$ cat src/rtl/act_pkg.sv
// Shared definitions for the piecewise-linear activation pipeline.
//   act_mode_e     : selects sigmoid or tanh for a transaction
//   act_gen_table  : builds the 9-entry sigmoid breakpoint table at elaboration
//   ACT_ONE        : fixed-point 1.0
//   ACT_SAT_BP     : |u| at or above this clamps to ONE (4.0)
//   act_pay_t      : payload carried through the S1/S2 registers
//   act_out_t      : payload of the output (S3) register
// Payload field widths follow the package defaults below. Any instance of
// act_pwl_pipe must use parameter values that match them.
package act_pkg;

  localparam int unsigned ACT_INT_WIDTH  = 8;
  localparam int unsigned ACT_FRAC_WIDTH = 8;
  localparam int unsigned ACT_WIDTH      = ACT_INT_WIDTH + ACT_FRAC_WIDTH + 1;
  localparam int unsigned ACT_TAG_WIDTH  = 4;
  localparam int unsigned ACT_NSEG       = 8;
  // S1 stores the segment offset f here and S2 replaces it with the slope
  // product p. p < d <= ONE, so FRAC+1 bits hold either value.
  localparam int unsigned ACT_FP_W       = ACT_FRAC_WIDTH + 1;

  localparam logic [ACT_WIDTH-1:0] ACT_ONE    = ACT_WIDTH'(1) << ACT_FRAC_WIDTH;
  localparam logic [ACT_WIDTH-1:0] ACT_SAT_BP = ACT_WIDTH'(4) << ACT_FRAC_WIDTH;

  typedef enum logic {
    ACT_SIGMOID = 1'b0,
    ACT_TANH    = 1'b1
  } act_mode_e;

  typedef logic [ACT_NSEG:0][ACT_WIDTH-1:0] act_tbl_t;

  // e^v by Taylor series. This is only evaluated at elaboration, for |v| <= 4,
  // where 40 terms are far more than enough.
  function automatic real act_exp(input real v);
    real term;
    real sum;
    term = 1.0;
    sum  = 1.0;
    for (int unsigned n = 1; n < 40; n++) begin
      term = term * v / real'(n);
      sum  = sum + term;
    end
    return sum;
  endfunction

  // Y[j] = round(sigmoid(j * 0.5) * 2^frac), j = 0..8
  function automatic act_tbl_t act_gen_table(input int unsigned frac);
    act_tbl_t t;
    real      one;
    real      sig;
    one = 1.0;
    for (int unsigned i = 0; i < frac; i++) begin
      one = one * 2.0;
    end
    for (int unsigned j = 0; j <= ACT_NSEG; j++) begin
      sig  = 1.0 / (1.0 + act_exp(-0.5 * real'(j)));
      t[j] = ACT_WIDTH'($rtoi(sig * one + 0.5));
    end
    return t;
  endfunction

  typedef struct packed {
    logic                     valid;
    act_mode_e                mode;
    logic                     neg;
    logic                     sat;
    logic [2:0]               k;
    logic [ACT_FP_W-1:0]      fp;
    logic [ACT_TAG_WIDTH-1:0] tag;
  } act_pay_t;

  typedef struct packed {
    logic [ACT_WIDTH-1:0]     y;
    logic [ACT_TAG_WIDTH-1:0] tag;
  } act_out_t;

endpackage

$ cat src/rtl/act_pwl_stage_ctrl.sv
// Generic valid/ready register slice. One instance holds one pipeline stage.
//   clk, reset : clock and synchronous active-high reset
//   in_valid   : upstream offers in_data
//   in_ready   : slice accepts this cycle (empty, or its content drains now)
//   in_data    : payload to capture
//   out_valid  : slice holds a payload
//   out_ready  : downstream takes out_data this cycle
//   out_data   : held payload, stable while out_valid && !out_ready
// in_ready depends only on the slice state, out_ready and reset, never on
// in_valid. Payload storage is reset too, so outputs read zero after reset.
module act_pwl_stage_ctrl #(
  parameter type T = logic
) (
  input  logic clk,
  input  logic reset,
  input  logic in_valid,
  output logic in_ready,
  input  T     in_data,
  output logic out_valid,
  input  logic out_ready,
  output T     out_data
);

  logic load;

  assign in_ready = !reset && (!out_valid || out_ready);
  assign load     = in_valid && in_ready;

  always_ff @(posedge clk) begin
    if (reset) begin
      out_valid <= 1'b0;
      out_data  <= '0;
    end else begin
      if (in_ready) begin
        out_valid <= in_valid;
      end
      if (load) begin
        out_data <= in_data;
      end
    end
  end

endmodule

$ cat src/rtl/act_pwl_pipe.sv
// Three-stage, handshaked PWL activation unit (sigmoid / tanh).
//   clk, reset : clock and synchronous active-high reset
//   in_valid   : input sample valid
//   in_ready   : unit can accept a sample this cycle
//   in_x       : signed fixed-point operand (FRAC_WIDTH fractional bits)
//   in_mode    : 0 = sigmoid, 1 = tanh
//   in_tag     : sideband, returned unchanged with the result
//   out_valid  : result valid
//   out_ready  : downstream accepts the result
//   out_y      : signed fixed-point result
//   out_tag    : tag of the result
// S1: prescale and segment select. S2: slope multiply. S3: reconstruct.
// tanh(x) is computed as 2*sigmoid(2x) - 1.
module act_pwl_pipe
  import act_pkg::*;
#(
  parameter int INT_WIDTH  = ACT_INT_WIDTH,
  parameter int FRAC_WIDTH = ACT_FRAC_WIDTH,
  parameter int WIDTH      = INT_WIDTH + FRAC_WIDTH + 1,
  parameter int TAG_WIDTH  = ACT_TAG_WIDTH
) (
  input  logic                    clk,
  input  logic                    reset,
  input  logic                    in_valid,
  output logic                    in_ready,
  input  logic signed [WIDTH-1:0] in_x,
  input  logic                    in_mode,
  input  logic [TAG_WIDTH-1:0]    in_tag,
  output logic                    out_valid,
  input  logic                    out_ready,
  output logic signed [WIDTH-1:0] out_y,
  output logic [TAG_WIDTH-1:0]    out_tag
);

  localparam int unsigned PROD_W = WIDTH + ACT_FP_W;
  localparam logic signed [WIDTH-1:0] XMAX = {1'b0, {(WIDTH-1){1'b1}}};
  localparam logic signed [WIDTH-1:0] XMIN = {1'b1, {(WIDTH-1){1'b0}}};
  localparam act_tbl_t Y = act_gen_table(FRAC_WIDTH);

  act_pay_t s1_d, s1_q, s2_d, s2_q;
  act_out_t s3_d, s3_q;
  logic     s1_vld, s2_vld, s3_vld;
  logic     s2_rdy, s3_rdy;

  // S1: u = x or sat(2x), then magnitude, sign, saturation and segment.
  logic signed [WIDTH-1:0] u1;
  logic [WIDTH-1:0]        a1;

  always_comb begin
    u1 = in_x;
    if (in_mode == ACT_TANH) begin
      // 2x overflows exactly when the top two bits differ
      if (in_x[WIDTH-1] != in_x[WIDTH-2]) begin
        u1 = in_x[WIDTH-1] ? XMIN : XMAX;
      end else begin
        u1 = in_x <<< 1;
      end
    end

    // -XMIN is not representable; its magnitude saturates to XMAX
    if (u1 == XMIN) begin
      a1 = XMAX;
    end else if (u1[WIDTH-1]) begin
      a1 = -u1;
    end else begin
      a1 = u1;
    end

    s1_d       = '0;
    s1_d.valid = 1'b1;
    s1_d.mode  = act_mode_e'(in_mode);
    s1_d.neg   = u1[WIDTH-1];
    s1_d.sat   = (a1 >= ACT_SAT_BP);
    s1_d.k     = a1[FRAC_WIDTH+1 -: 3];
    s1_d.fp    = ACT_FP_W'(a1[FRAC_WIDTH-2:0]);
    s1_d.tag   = in_tag;
  end

  act_pwl_stage_ctrl #(.T(act_pay_t)) u_s1 (
    .clk       (clk),
    .reset     (reset),
    .in_valid  (in_valid),
    .in_ready  (in_ready),
    .in_data   (s1_d),
    .out_valid (s1_vld),
    .out_ready (s2_rdy),
    .out_data  (s1_q)
  );

  // S2: p = ((Y[k+1] - Y[k]) * f) >> (FRAC-1), truncated. f is replaced by p.
  logic [3:0]        k2_lo, k2_hi;
  logic [WIDTH-1:0]  d2;
  logic [PROD_W-1:0] prod2;

  always_comb begin
    k2_lo   = {1'b0, s1_q.k};
    k2_hi   = k2_lo + 4'd1;
    d2      = Y[k2_hi] - Y[k2_lo];
    prod2   = PROD_W'(d2) * PROD_W'(s1_q.fp);
    s2_d    = s1_q;
    s2_d.fp = ACT_FP_W'(prod2 >> (FRAC_WIDTH - 1));
  end

  act_pwl_stage_ctrl #(.T(act_pay_t)) u_s2 (
    .clk       (clk),
    .reset     (reset),
    .in_valid  (s1_vld && s1_q.valid),
    .in_ready  (s2_rdy),
    .in_data   (s2_d),
    .out_valid (s2_vld),
    .out_ready (s3_rdy),
    .out_data  (s2_q)
  );

  // S3: s = sat ? ONE : Y[k] + p; mirror for negative u; tanh maps to 2s - ONE.
  logic [WIDTH-1:0] s3v;

  always_comb begin
    if (s2_q.sat) begin
      s3v = ACT_ONE;
    end else begin
      s3v = Y[{1'b0, s2_q.k}] + WIDTH'(s2_q.fp);
    end
    if (s2_q.neg) begin
      s3v = ACT_ONE - s3v;
    end
    s3_d.y   = (s2_q.mode == ACT_TANH) ? ((s3v << 1) - ACT_ONE) : s3v;
    s3_d.tag = s2_q.tag;
  end

  act_pwl_stage_ctrl #(.T(act_out_t)) u_s3 (
    .clk       (clk),
    .reset     (reset),
    .in_valid  (s2_vld && s2_q.valid),
    .in_ready  (s3_rdy),
    .in_data   (s3_d),
    .out_valid (s3_vld),
    .out_ready (out_ready),
    .out_data  (s3_q)
  );

  // Outputs read zero within the reset cycle itself, not only after it.
  assign out_valid = s3_vld && !reset;
  assign out_y     = reset ? '0 : s3_q.y;
  assign out_tag   = reset ? '0 : s3_q.tag;

endmodule

$ cat config.mk
export PLATFORM = asap7
export DESIGN_NAME = act_pwl_pipe
export DESIGN_NICKNAME = d
export VERILOG_FILES = /design/src/rtl/act_pkg.sv /design/src/rtl/act_pwl_stage_ctrl.sv /design/src/rtl/act_pwl_pipe.sv
export SDC_FILE = /design/constraint.sdc
export NUM_CORES = 1
export LEC_CHECK = 0
export ABC_AREA = 1
export BUFFER_PORTS_ARGS = -buffer_cell BUFx4_ASAP7_75t_R
export CAP_MARGIN = 40
export CORE_ASPECT_RATIO = 1.5
export CORE_MARGIN = 1.2
export CORE_UTILIZATION = 60
export CORNER = BC
export CTS_CLUSTER_SIZE = 24
export DETAILED_ROUTE_END_ITERATION = 6
export PLACE_DENSITY_LB_ADDON = 0.2
export SYNTH_ARGS = -nofsm -noshare
export SYNTH_HDL_FRONTEND = slang
export SYNTH_SLANG_ARGS = --single-unit
$ cat constraint.sdc
# times in ps, capacitances in fF
create_clock -name clk -period 700 [get_ports clk]
set_clock_uncertainty 5 [all_clocks]
set_input_delay 35 -clock clk [delete_from_list [all_inputs] [get_ports clk]]
set_output_delay 35 -clock clk [all_outputs]
set_load 1 [all_outputs]
* Word-level counts from Yosys, hierarchy flattened
Memories as Yosys holds them, arrays and structs flattened. A register that Yosys moved wholly into a read port is not among the register bits. Cells that the tools add are included.
Word-level totals: memories 3, memory bits (read-only) 544, word-level logic and storage cells 68, register bits 62, input port bits 26
Memories:
- (name not given) | depth 16, bits a word 17, rd ports 1, clocked after Yosys merged registers in 0, write ports 0, RTL line act_pwl_pipe.sv:98 | d2 = Y[k2_hi] - Y[k2_lo];
- (name not given) | depth 8, bits a word 17, rd ports 1, clocked after Yosys merged registers in 1, write ports 0, RTL line act_pwl_pipe.sv:122 | s3v = Y[{1'b0, s2_q.k}] + WIDTH'(s2_q.fp);
- (name not given) | depth 8, bits a word 17, rd ports 1, clocked after Yosys merged registers in 1, write ports 0, RTL line act_pwl_pipe.sv:98
Cells by class: add/sub/neg operators 6, order comparisons 4, $mul 1, muxes and demuxes 17, reduce and logical (&&, ||, !) cells 16, eq/ne operators 2
Operators by type and width (count):
- $mux W17 | 12
- $add A17 B9 Y17 | 1
- $eq A17 B17 Y1 const B | 1
- $ge A17 B11 Y1 const B | 1
- $mul A17 B7 Y16 | 1
- $neg A17 Y17 | 1
- $sub A17 B17 Y17 | 1
- $sub A17 B9 Y17 const B | 1
- $sub A9 B17 Y17 const A | 1
- $mux W3 | 4
- $lt A3 B5 Y1 const B | 2
- $logic_and A1 B1 Y1 | 9
- $lt A4 B5 Y1 const B | 1
- $add A3 B1 Y4 const B | 1
- $logic_not A1 Y1 | 4
- $mux W4 | 1
- $logic_or A1 B1 Y1 | 3
- $ne A1 B1 Y1 | 1

* Logic depth before layout (Yosys ltp)
Gate-level depths: netlist of run 1.
depth in word-level cells 10, mapped depth 30, depth with buffers taken out 29

* Hierarchy
A second synthesis of run 1 with hierarchy kept.
Second synthesis, totals: cell total of the unflattened synthesis 982, area, all modules 106.040 um^2
By module, submodules not included:
- act_pwl_pipe | area an instance 57.226 um^2, instances 1, cells each 564
- act_pwl_stage_ctrl at u_s1 ... | area an instance 15.907 um^2, instances 2, cells each 137
- act_pwl_stage_ctrl at u_s3 | area an instance 17.000 um^2, instances 1, cells each 144

* Worst setup path before layout of run 1
No wires, ideal clock.
kind register to register, start reg u_s1.out_data[15] in the netlist's numbering, end reg u_s2.out_data[10] in the netlist's numbering, cell stages (with the launch flop) 27, setup slack 54.2 ps, arrival 625.5 ps, library setup time 15.3 ps, cells stage by stage DFFHQNx1 > BUFx6f > INVx4 > OAI21x1 > NOR3x1 > FAx1 > AO221x1 > AND2x2 > OAI22x1 > FAx1 > INVx1 > NOR2x1 > FAx1 > XOR2x2 > XOR2x2 > FAx1 > INVx1 > FAx1 > XOR2x2 > INVx1 > OA21x2 > INVx1 > AOI21x1 > OAI21x1 > INVx1 > NAND2x1 > AOI21x1
Between the ends: longest elaborated chain between the ends 5
RTL lines:
- from (decl) | RTL line act_pwl_stage_ctrl.sv:21 | output T out_data
- from (signal assigned) | RTL line act_pwl_stage_ctrl.sv:38 | out_data <= in_data;
- $add A3 B1 Y4 | RTL line act_pwl_pipe.sv:97 | k2_hi = k2_lo + 4'd1;
- $mem_v2 Z16 W17
- $mux W17 (implied by the code) | RTL line act_pwl_pipe.sv:98
- $sub A17 B17 Y17 | RTL line act_pwl_pipe.sv:98
- $mul A17 B7 Y16 | RTL line act_pwl_pipe.sv:99 | prod2 = PROD_W'(d2) * PROD_W'(s1_q.fp);
- to (signal assigned) | RTL line act_pwl_stage_ctrl.sv:38
- to (decl) | RTL line act_pwl_stage_ctrl.sv:21
Every way passes these cells. The select of a mux whose other input is x is not followed. A chain may end at the register's enable or synchronous reset.

* Final worst setup path of run 1
start reg u_s1.out_data[14] in the netlist's numbering, end reg u_s2.out_data[9] in the netlist's numbering
Same word-level chain as after synthesis.

==> impl_metrics.toml, run 1 <==
[route]
detail-route-antenna-nets = 0
drtPass1Iterations = 4
drc_errors = 0
drt_iter0_drc = 130
vias = 6266
wl_um = 1630
wl_per_cell_um = 1.72
vias_per_cell = 6.59

[grt]
grt_pass1_vias = 6377
grt_overflow = 0
grt_usage_pct = 9.16
grt_max_degree = 38
grt_pass1_wl_um = 2770

[synth]
synth_ff_type = "DFFHQNx1"
synth_seq_area_share_pct = 22.2
syn_area_per_cell_sq_um = 0.117
synth_nets = 865
ys_top_cells_by_area = "DFFHQNx1, FAx1, NOR2x1, XOR2x2, AO21x1"
netlist_instances = 797
synth_area_sq_um = 93.4
yosys.cell_types.count = 37
synth_top_area_cell = "DFFHQNx1"
synth_seq_cells = 71
async_reset_ff_share_pct = 0
synth_top_area_share_pct = 22.2
synth_warnings = 1

[place]
port_buffers = 48
placed_area_sq_um = 99.6
place_hpwl_um = 1410
globalplace.congestion = 0.571

[worst_setup_path]
cpMostUsedCell = "INVx1"
r2r_cells = 27
crit_family = "adder cells"
crit_type = "register to register"
crit_arrival_ps = 700
worst-path-buf-inv = 7
critPathMaxStageDelay_ps = 69
crit_fanout = 6
crit_path_end_kind = "register"
startpoint_type = "register"
ff2ff_setup_slack_ps = 32
rr_startpoint = "u_s1.out_data[14]$_SDFFE_PP0P_"
cpMaxStageDelayCell = "FAx1"
crit_required_ps = 732
r2r_end = "u_s2.out_data[9]$_SDFFE_PP0P_"

[clock_tree]
clock-sinks = 71
htreeDepth = 3
clockBufferDepth = 2
root_buffer = "BUFx4"
cts_buffers = 9
clk_latency_ps = 47
cts_tree = "built"
clk_pin_slew_worst_paths_ps = 17
cts_hold_buf = 0
cts-resized-gates = 0

[flow_run]
maxCapViolations = 0

[cells_and_area]
num_antenna_cells = 0
final_area_sq_um = 102
area_growth_pct = 9.13
final_common_cell = "INVx1"
post-route-util_pct = 66.7
final_cell_mix = "INVx1, NOR2x1, DFFHQNx1"
finish.net_count = 904
layout-drive-gt1-share_pct = 27.7

[pwr]
ir_worst_vdd_uv = 5890
leakagePower_uw = 0.0674
p_per_area_nw_per_um2 = 12400

[timing]
hold_viol_final = 0
tns_ps = 0
drv_slew = 0
fin_crit_sh_pct = 95.4
tightest_slew_ps = 123
clock.fmax_ghz = 1.50
grt_setup_unrepaired = "false"
setup_viol = 0
period_needed_ps = 668
relSlewSlack_pct = 61.7

[floorplan]
io_pins = 49
row_count = 56
initial_core_util_pct = 61.2
design.die.area_sq_um = 223
die_width_um = 12.6
die_h_um = 17.7
fp.coreArea_sq_um = 153

[outcome]
status = "finished, final reports clean"

[hold_path]
hold_end = "u_s1.out_valid$_SDFFE_PP0P_"
min_delay_path_depth = 2
hold_start = "in_valid"
hold_class = "primary input to register"
## synthesized netlist by cell type (19+ instances only)
library cell and n:
AND2x2 45, AND3x1 19, AO21x1 69, AOI21x1 41, BUFx2 23, DFFHQNx1 71, FAx1 42, INVx1 127
NAND2x1 67, NOR2x1 94, OA21x2 30, OAI21x1 33, XOR2x2 45
## worst reg2reg max path: stages, from the launching register on
cell and delay (ps):
DFFHQNx1 49, BUFx3 23, XOR2x2 32, AOI21x1 12, XOR2x2 31, AND2x2 15, AO221x1 23, XNOR2x2 38
NAND2x1 19, FAx1 52, FAx1 40, INVx1 13, FAx1 52, FAx1 69, INVx1 10, AO22x1 16
INVx1 7, AOI21x1 12, INVx1 11, FAx1 23, INVx1 13, AOI21x1 9, INVx1 7, AO21x1 18
NAND2x1 11, AO22x1 18, XOR2x2 21, AOI21x1 8
## report_power, final
group / switching (uW) / leakage (uW) / internal, uW / total, uW
Clock: 53.9 / 0.00173 / 72.9 / 127
Sequential: 16.4 / 0.0115 / 175 / 191
Combinational: 503 / 0.0542 / 442 / 945
## cell families after synthesis
family	after synthesis	share of synthesized area, %
AOI/OAI and AO/OA	211	24.7
xor gates and xnor gates	59	10.1
adders and majority gates	47	9.88
buffers and inverters	163	9.07
DFF	71	22.2
and+or+nand+nor	246	24.0
## cell type report
class	instances	area [sq um]
well taps	112	3.27
inverters	134	6.04
clock inverters	1	0.0729
repair buffers	57	5.69
flip-flops and latches	71	20.7
clock buffers	13	1.94
multi-input cells	563	64.2
fillers	846	50.8
## what timing repair did
| item | CTS | global route |
|---|---|---|
| endpoints found under the setup margin | 0 | 4 |
| setup buffers | 0 | 4 |
| hold endpoints to repair | 0 | 0 |
## worst max-delay path by stage
stage	from	to	slack [ps]	depth (start not counted)
after floorplan	u_s1.out_data[15]$_SDFFE_PP0P_	u_s2.out_data[10]$_SDFFE_PP0P_	54	26
after global placement	u_s1.out_data[15]$_SDFFE_PP0P_	u_s2.out_data[9]$_SDFFE_PP0P_	17	28
after detailed placement	u_s1.out_data[15]$_SDFFE_PP0P_	u_s2.out_data[12]$_SDFFE_PP0P_	3	23
after CTS	u_s1.out_data[15]$_SDFFE_PP0P_	u_s2.out_data[12]$_SDFFE_PP0P_	7	26
after global routing	u_s1.out_data[15]$_SDFFE_PP0P_	u_s2.out_data[10]$_SDFFE_PP0P_	3	26
final	u_s1.out_data[14]$_SDFFE_PP0P_	u_s2.out_data[9]$_SDFFE_PP0P_	32	27
## routing by layer
layer	vias to the layer above	part of all wire (%)	wire length [um]	track usage, %
M3	222	62	1020	23.7
M1	2527	-	-	-
M6	0	0	0	0
M2	3460	30	488	15.5
M5	0	3.4	55	2.57
M4	57	4.5	74	1.63
M7	-	0	0	0
## through the flow
stage / worst slack [ps] / power, uW / std cells / hold slack (ps)
after floorplan: 54.3 / 1070 / 797 / 29.6
after global placement: 17.3 / 1130 / 933 / 30.4
after detailed placement: 2.88 / 1140 / 933 / 30.6
after CTS: 6.74 / 1260 / 947 / 7.73
after global routing: 2.88 / 1310 / 951 / 6.85
final: 32.1 / 1260 / 951 / 9.07
Power figures use the tool's default switching activity.
==> inputs of run 2 (changes only) <==
- ABC_AREA: 1 -> 0
==> impl_metrics.toml, run 2 <==
[synth]
async_reset_ff_share_pct = 0
synth_top_area_share_pct = 21.8
synth_seq_cells = 71
synthAdderAreaFrac_pct = 12.2
synth_xor_area_share_pct = 11.7
netlist_instances = 782
synth_nets = 850
synthTopCellsByCount = "INVx1, DFFHQNx1, NOR2x1"
ys_top_cells_by_area = "DFFHQNx1, FAx1, XNOR2x2, NOR2x1, AO21x1"
synth_ff_type = "DFFHQNx1"
yosys.cell_types.count = 45
synth_compound_area_share_pct = 23.2
synthSimpleGateAreaFrac_pct = 22.5
synth.most_common_cell = "INVx1"
synth_warnings = 1
syn_area_per_cell_sq_um = 0.121
synth_top_area_cell = "DFFHQNx1"
synth_comb_area_leader = "compound AO/OA/AOI/OAI gates"
synth_area_sq_um = 95.0
synth_seq_area_share_pct = 21.8

[route]
drc_errors = 0
wl_per_cell_um = 1.75
drtPass1Iterations = 4
wl_m2_um = 536
wl_m4_um = 81
wl_um = 1660
vias = 6385
highest_layer = "M5"
vias_per_cell = 6.71
wl_m3_um = 1000
drt_iter0_drc = 149
detail-route-antenna-nets = 0

[outcome]
status = "finished, final reports clean"

[cells_and_area]
num_antenna_cells = 0
final_area_sq_um = 106
finish.net_count = 902
layout-drive-gt1-share_pct = 43.7
final_common_cell = "INVx1"
area_growth_pct = 11.1
final_cell_mix = "INVx1, DFFHQNx1, NOR2x1"

[clock_tree]
htreeDepth = 3
clockBufferDepth = 2
cts_buffers = 9
root_buffer = "BUFx4"
clk_pin_slew_worst_paths_ps = 20
clock-sinks = 71
clk_latency_ps = 48
cts_tree = "built"

[floorplan]
die_h_um = 17.8
design.die.area_sq_um = 226
die_width_um = 12.7
row_count = 56
fp.coreArea_sq_um = 154
initial_core_util_pct = 61.5
io_pins = 49

[place]
globalplace.congestion = 0.573
placed_area_sq_um = 101
port_buffers = 48
pre_cts_ws_ps = -21.8
place_hpwl_um = 1350

[pwr]
p_total_uw = 1250
p_per_area_nw_per_um2 = 11900
ir_worst_vdd_uv = 6150
leakagePower_uw = 0.0737

[hold_path]
min_delay_path_depth = 2
hold_class = "primary input to register"

[worst_setup_path]
worst-path-buf-inv = 6
crit_arrival_ps = 726
crit_type = "register to register"
crit_path_end_kind = "register"
crit_cells = 28
crit_family = "adder cells"
ff2ff_setup_slack_ps = 9
cpMostUsedCell = "FAx1"
cpMaxStageDelayCell = "FAx1"
crit_fanout = 4
r2r_cells = 28
crit_required_ps = 735
startpoint_type = "register"
critPathMaxStageDelay_ps = 53

[grt]
grt_usage_pct = 8.98
grt_overflow = 0
grt_pass1_wl_um = 2790
grt_pass1_vias = 6387
grt_max_degree = 57

[timing]
hold_viol_final = 0
relSlewSlack_pct = 59.6
clock.fmax_ghz = 1.45
setup_viol = 0
fin_crit_sh_pct = 98.7
setup_ws_ps = 9.32
grt_setup_unrepaired = "true"
period_needed_ps = 691
tightest_slew_ps = 129
drv_slew = 0

[flow_run]
maxCapViolations = 0
[run 2: repair_timing]
action / 4_1_cts / 5_1_grt
hold endpoints to repair: 4 / 0
pin swaps: 2 / 23
endpoints found under the setup margin: 4 / 4
gates resized for setup: 0 / 1
setup buffers: 4 / 8
hold buffers: 4 / 0
[run 2: kinds of logic (layout without fill, tap and decap cells)]
family | Yosys count | count (layout)
and+or+nand+nor | 241 | 241
AOI/OAI and AO/OA | 197 | 197
buffers and inverters | 139 | 196
DFF | 71 | 71
xor gates and xnor gates | 69 | 69
adders and majority gates | 65 | 65
[run 2: path summary, 6_finish.rpt]
check / start / endpoint
max reg2reg: u_s1.out_data[14]$_SDFFE_PP0P_ / u_s2.out_data[10]$_SDFFE_PP0P_
max: u_s1.out_data[14]$_SDFFE_PP0P_ / u_s2.out_data[10]$_SDFFE_PP0P_
min reg2reg: u_s2.out_data[19]$_SDFFE_PP0P_ / u_s2.out_data[19]$_SDFFE_PP0P_
min: in_valid / u_s1.out_valid$_SDFFE_PP0P_
[run 2: stage by stage]
stage,TNS (ps),instances,util (%),hold slack [ps]
global placement,-9.82,919,65.7,34.4
finish,0,951,68.4,2.68
CTS,0,943,67.9,1.73
global route,-65.5,951,68.4,0.459
floorplan,-7.09,782,-,33.0
detailed placement,-74.2,919,65.7,35.3
[run 2: power breakdown]
part	total, uW	switching, uW	internal, uW
registers	186	17.7	169
logic	919	429	490
clock network	149	65.5	83.4
[run 2: metal layers]
metal  up-vias  GRT usage [%]
M7           -              0
M5           0           2.17
M3         236           22.2
M6           0              0
M4          41           1.65
M2        3519           16.7
M1        2589              -
[run 2: worst register-to-register path, delay by kind of cell, from the launching register on]
| kind | cells | stage delay [ps] |
|---|---|---|
| AOI/OAI and AO/OA | 9 | 203 |
| xor gates and xnor gates | 1 | 22 |
| adders and majority gates | 7 | 231 |
| buffers and inverters | 6 | 98 |
| DFF | 1 | 49 |
| and+or+nand+nor | 5 | 77 |
[run 2: final cells by class]
type | count | area, sq um
clock buffer | 12 | 2.03
clock inverter | 4 | 0.656
fill | 807 | 48.8
inverter | 92 | 4.14
multi-input combinational | 572 | 66.3
sequential | 71 | 20.7
tap | 112 | 3.27
timing repair buffer | 88 | 8.40
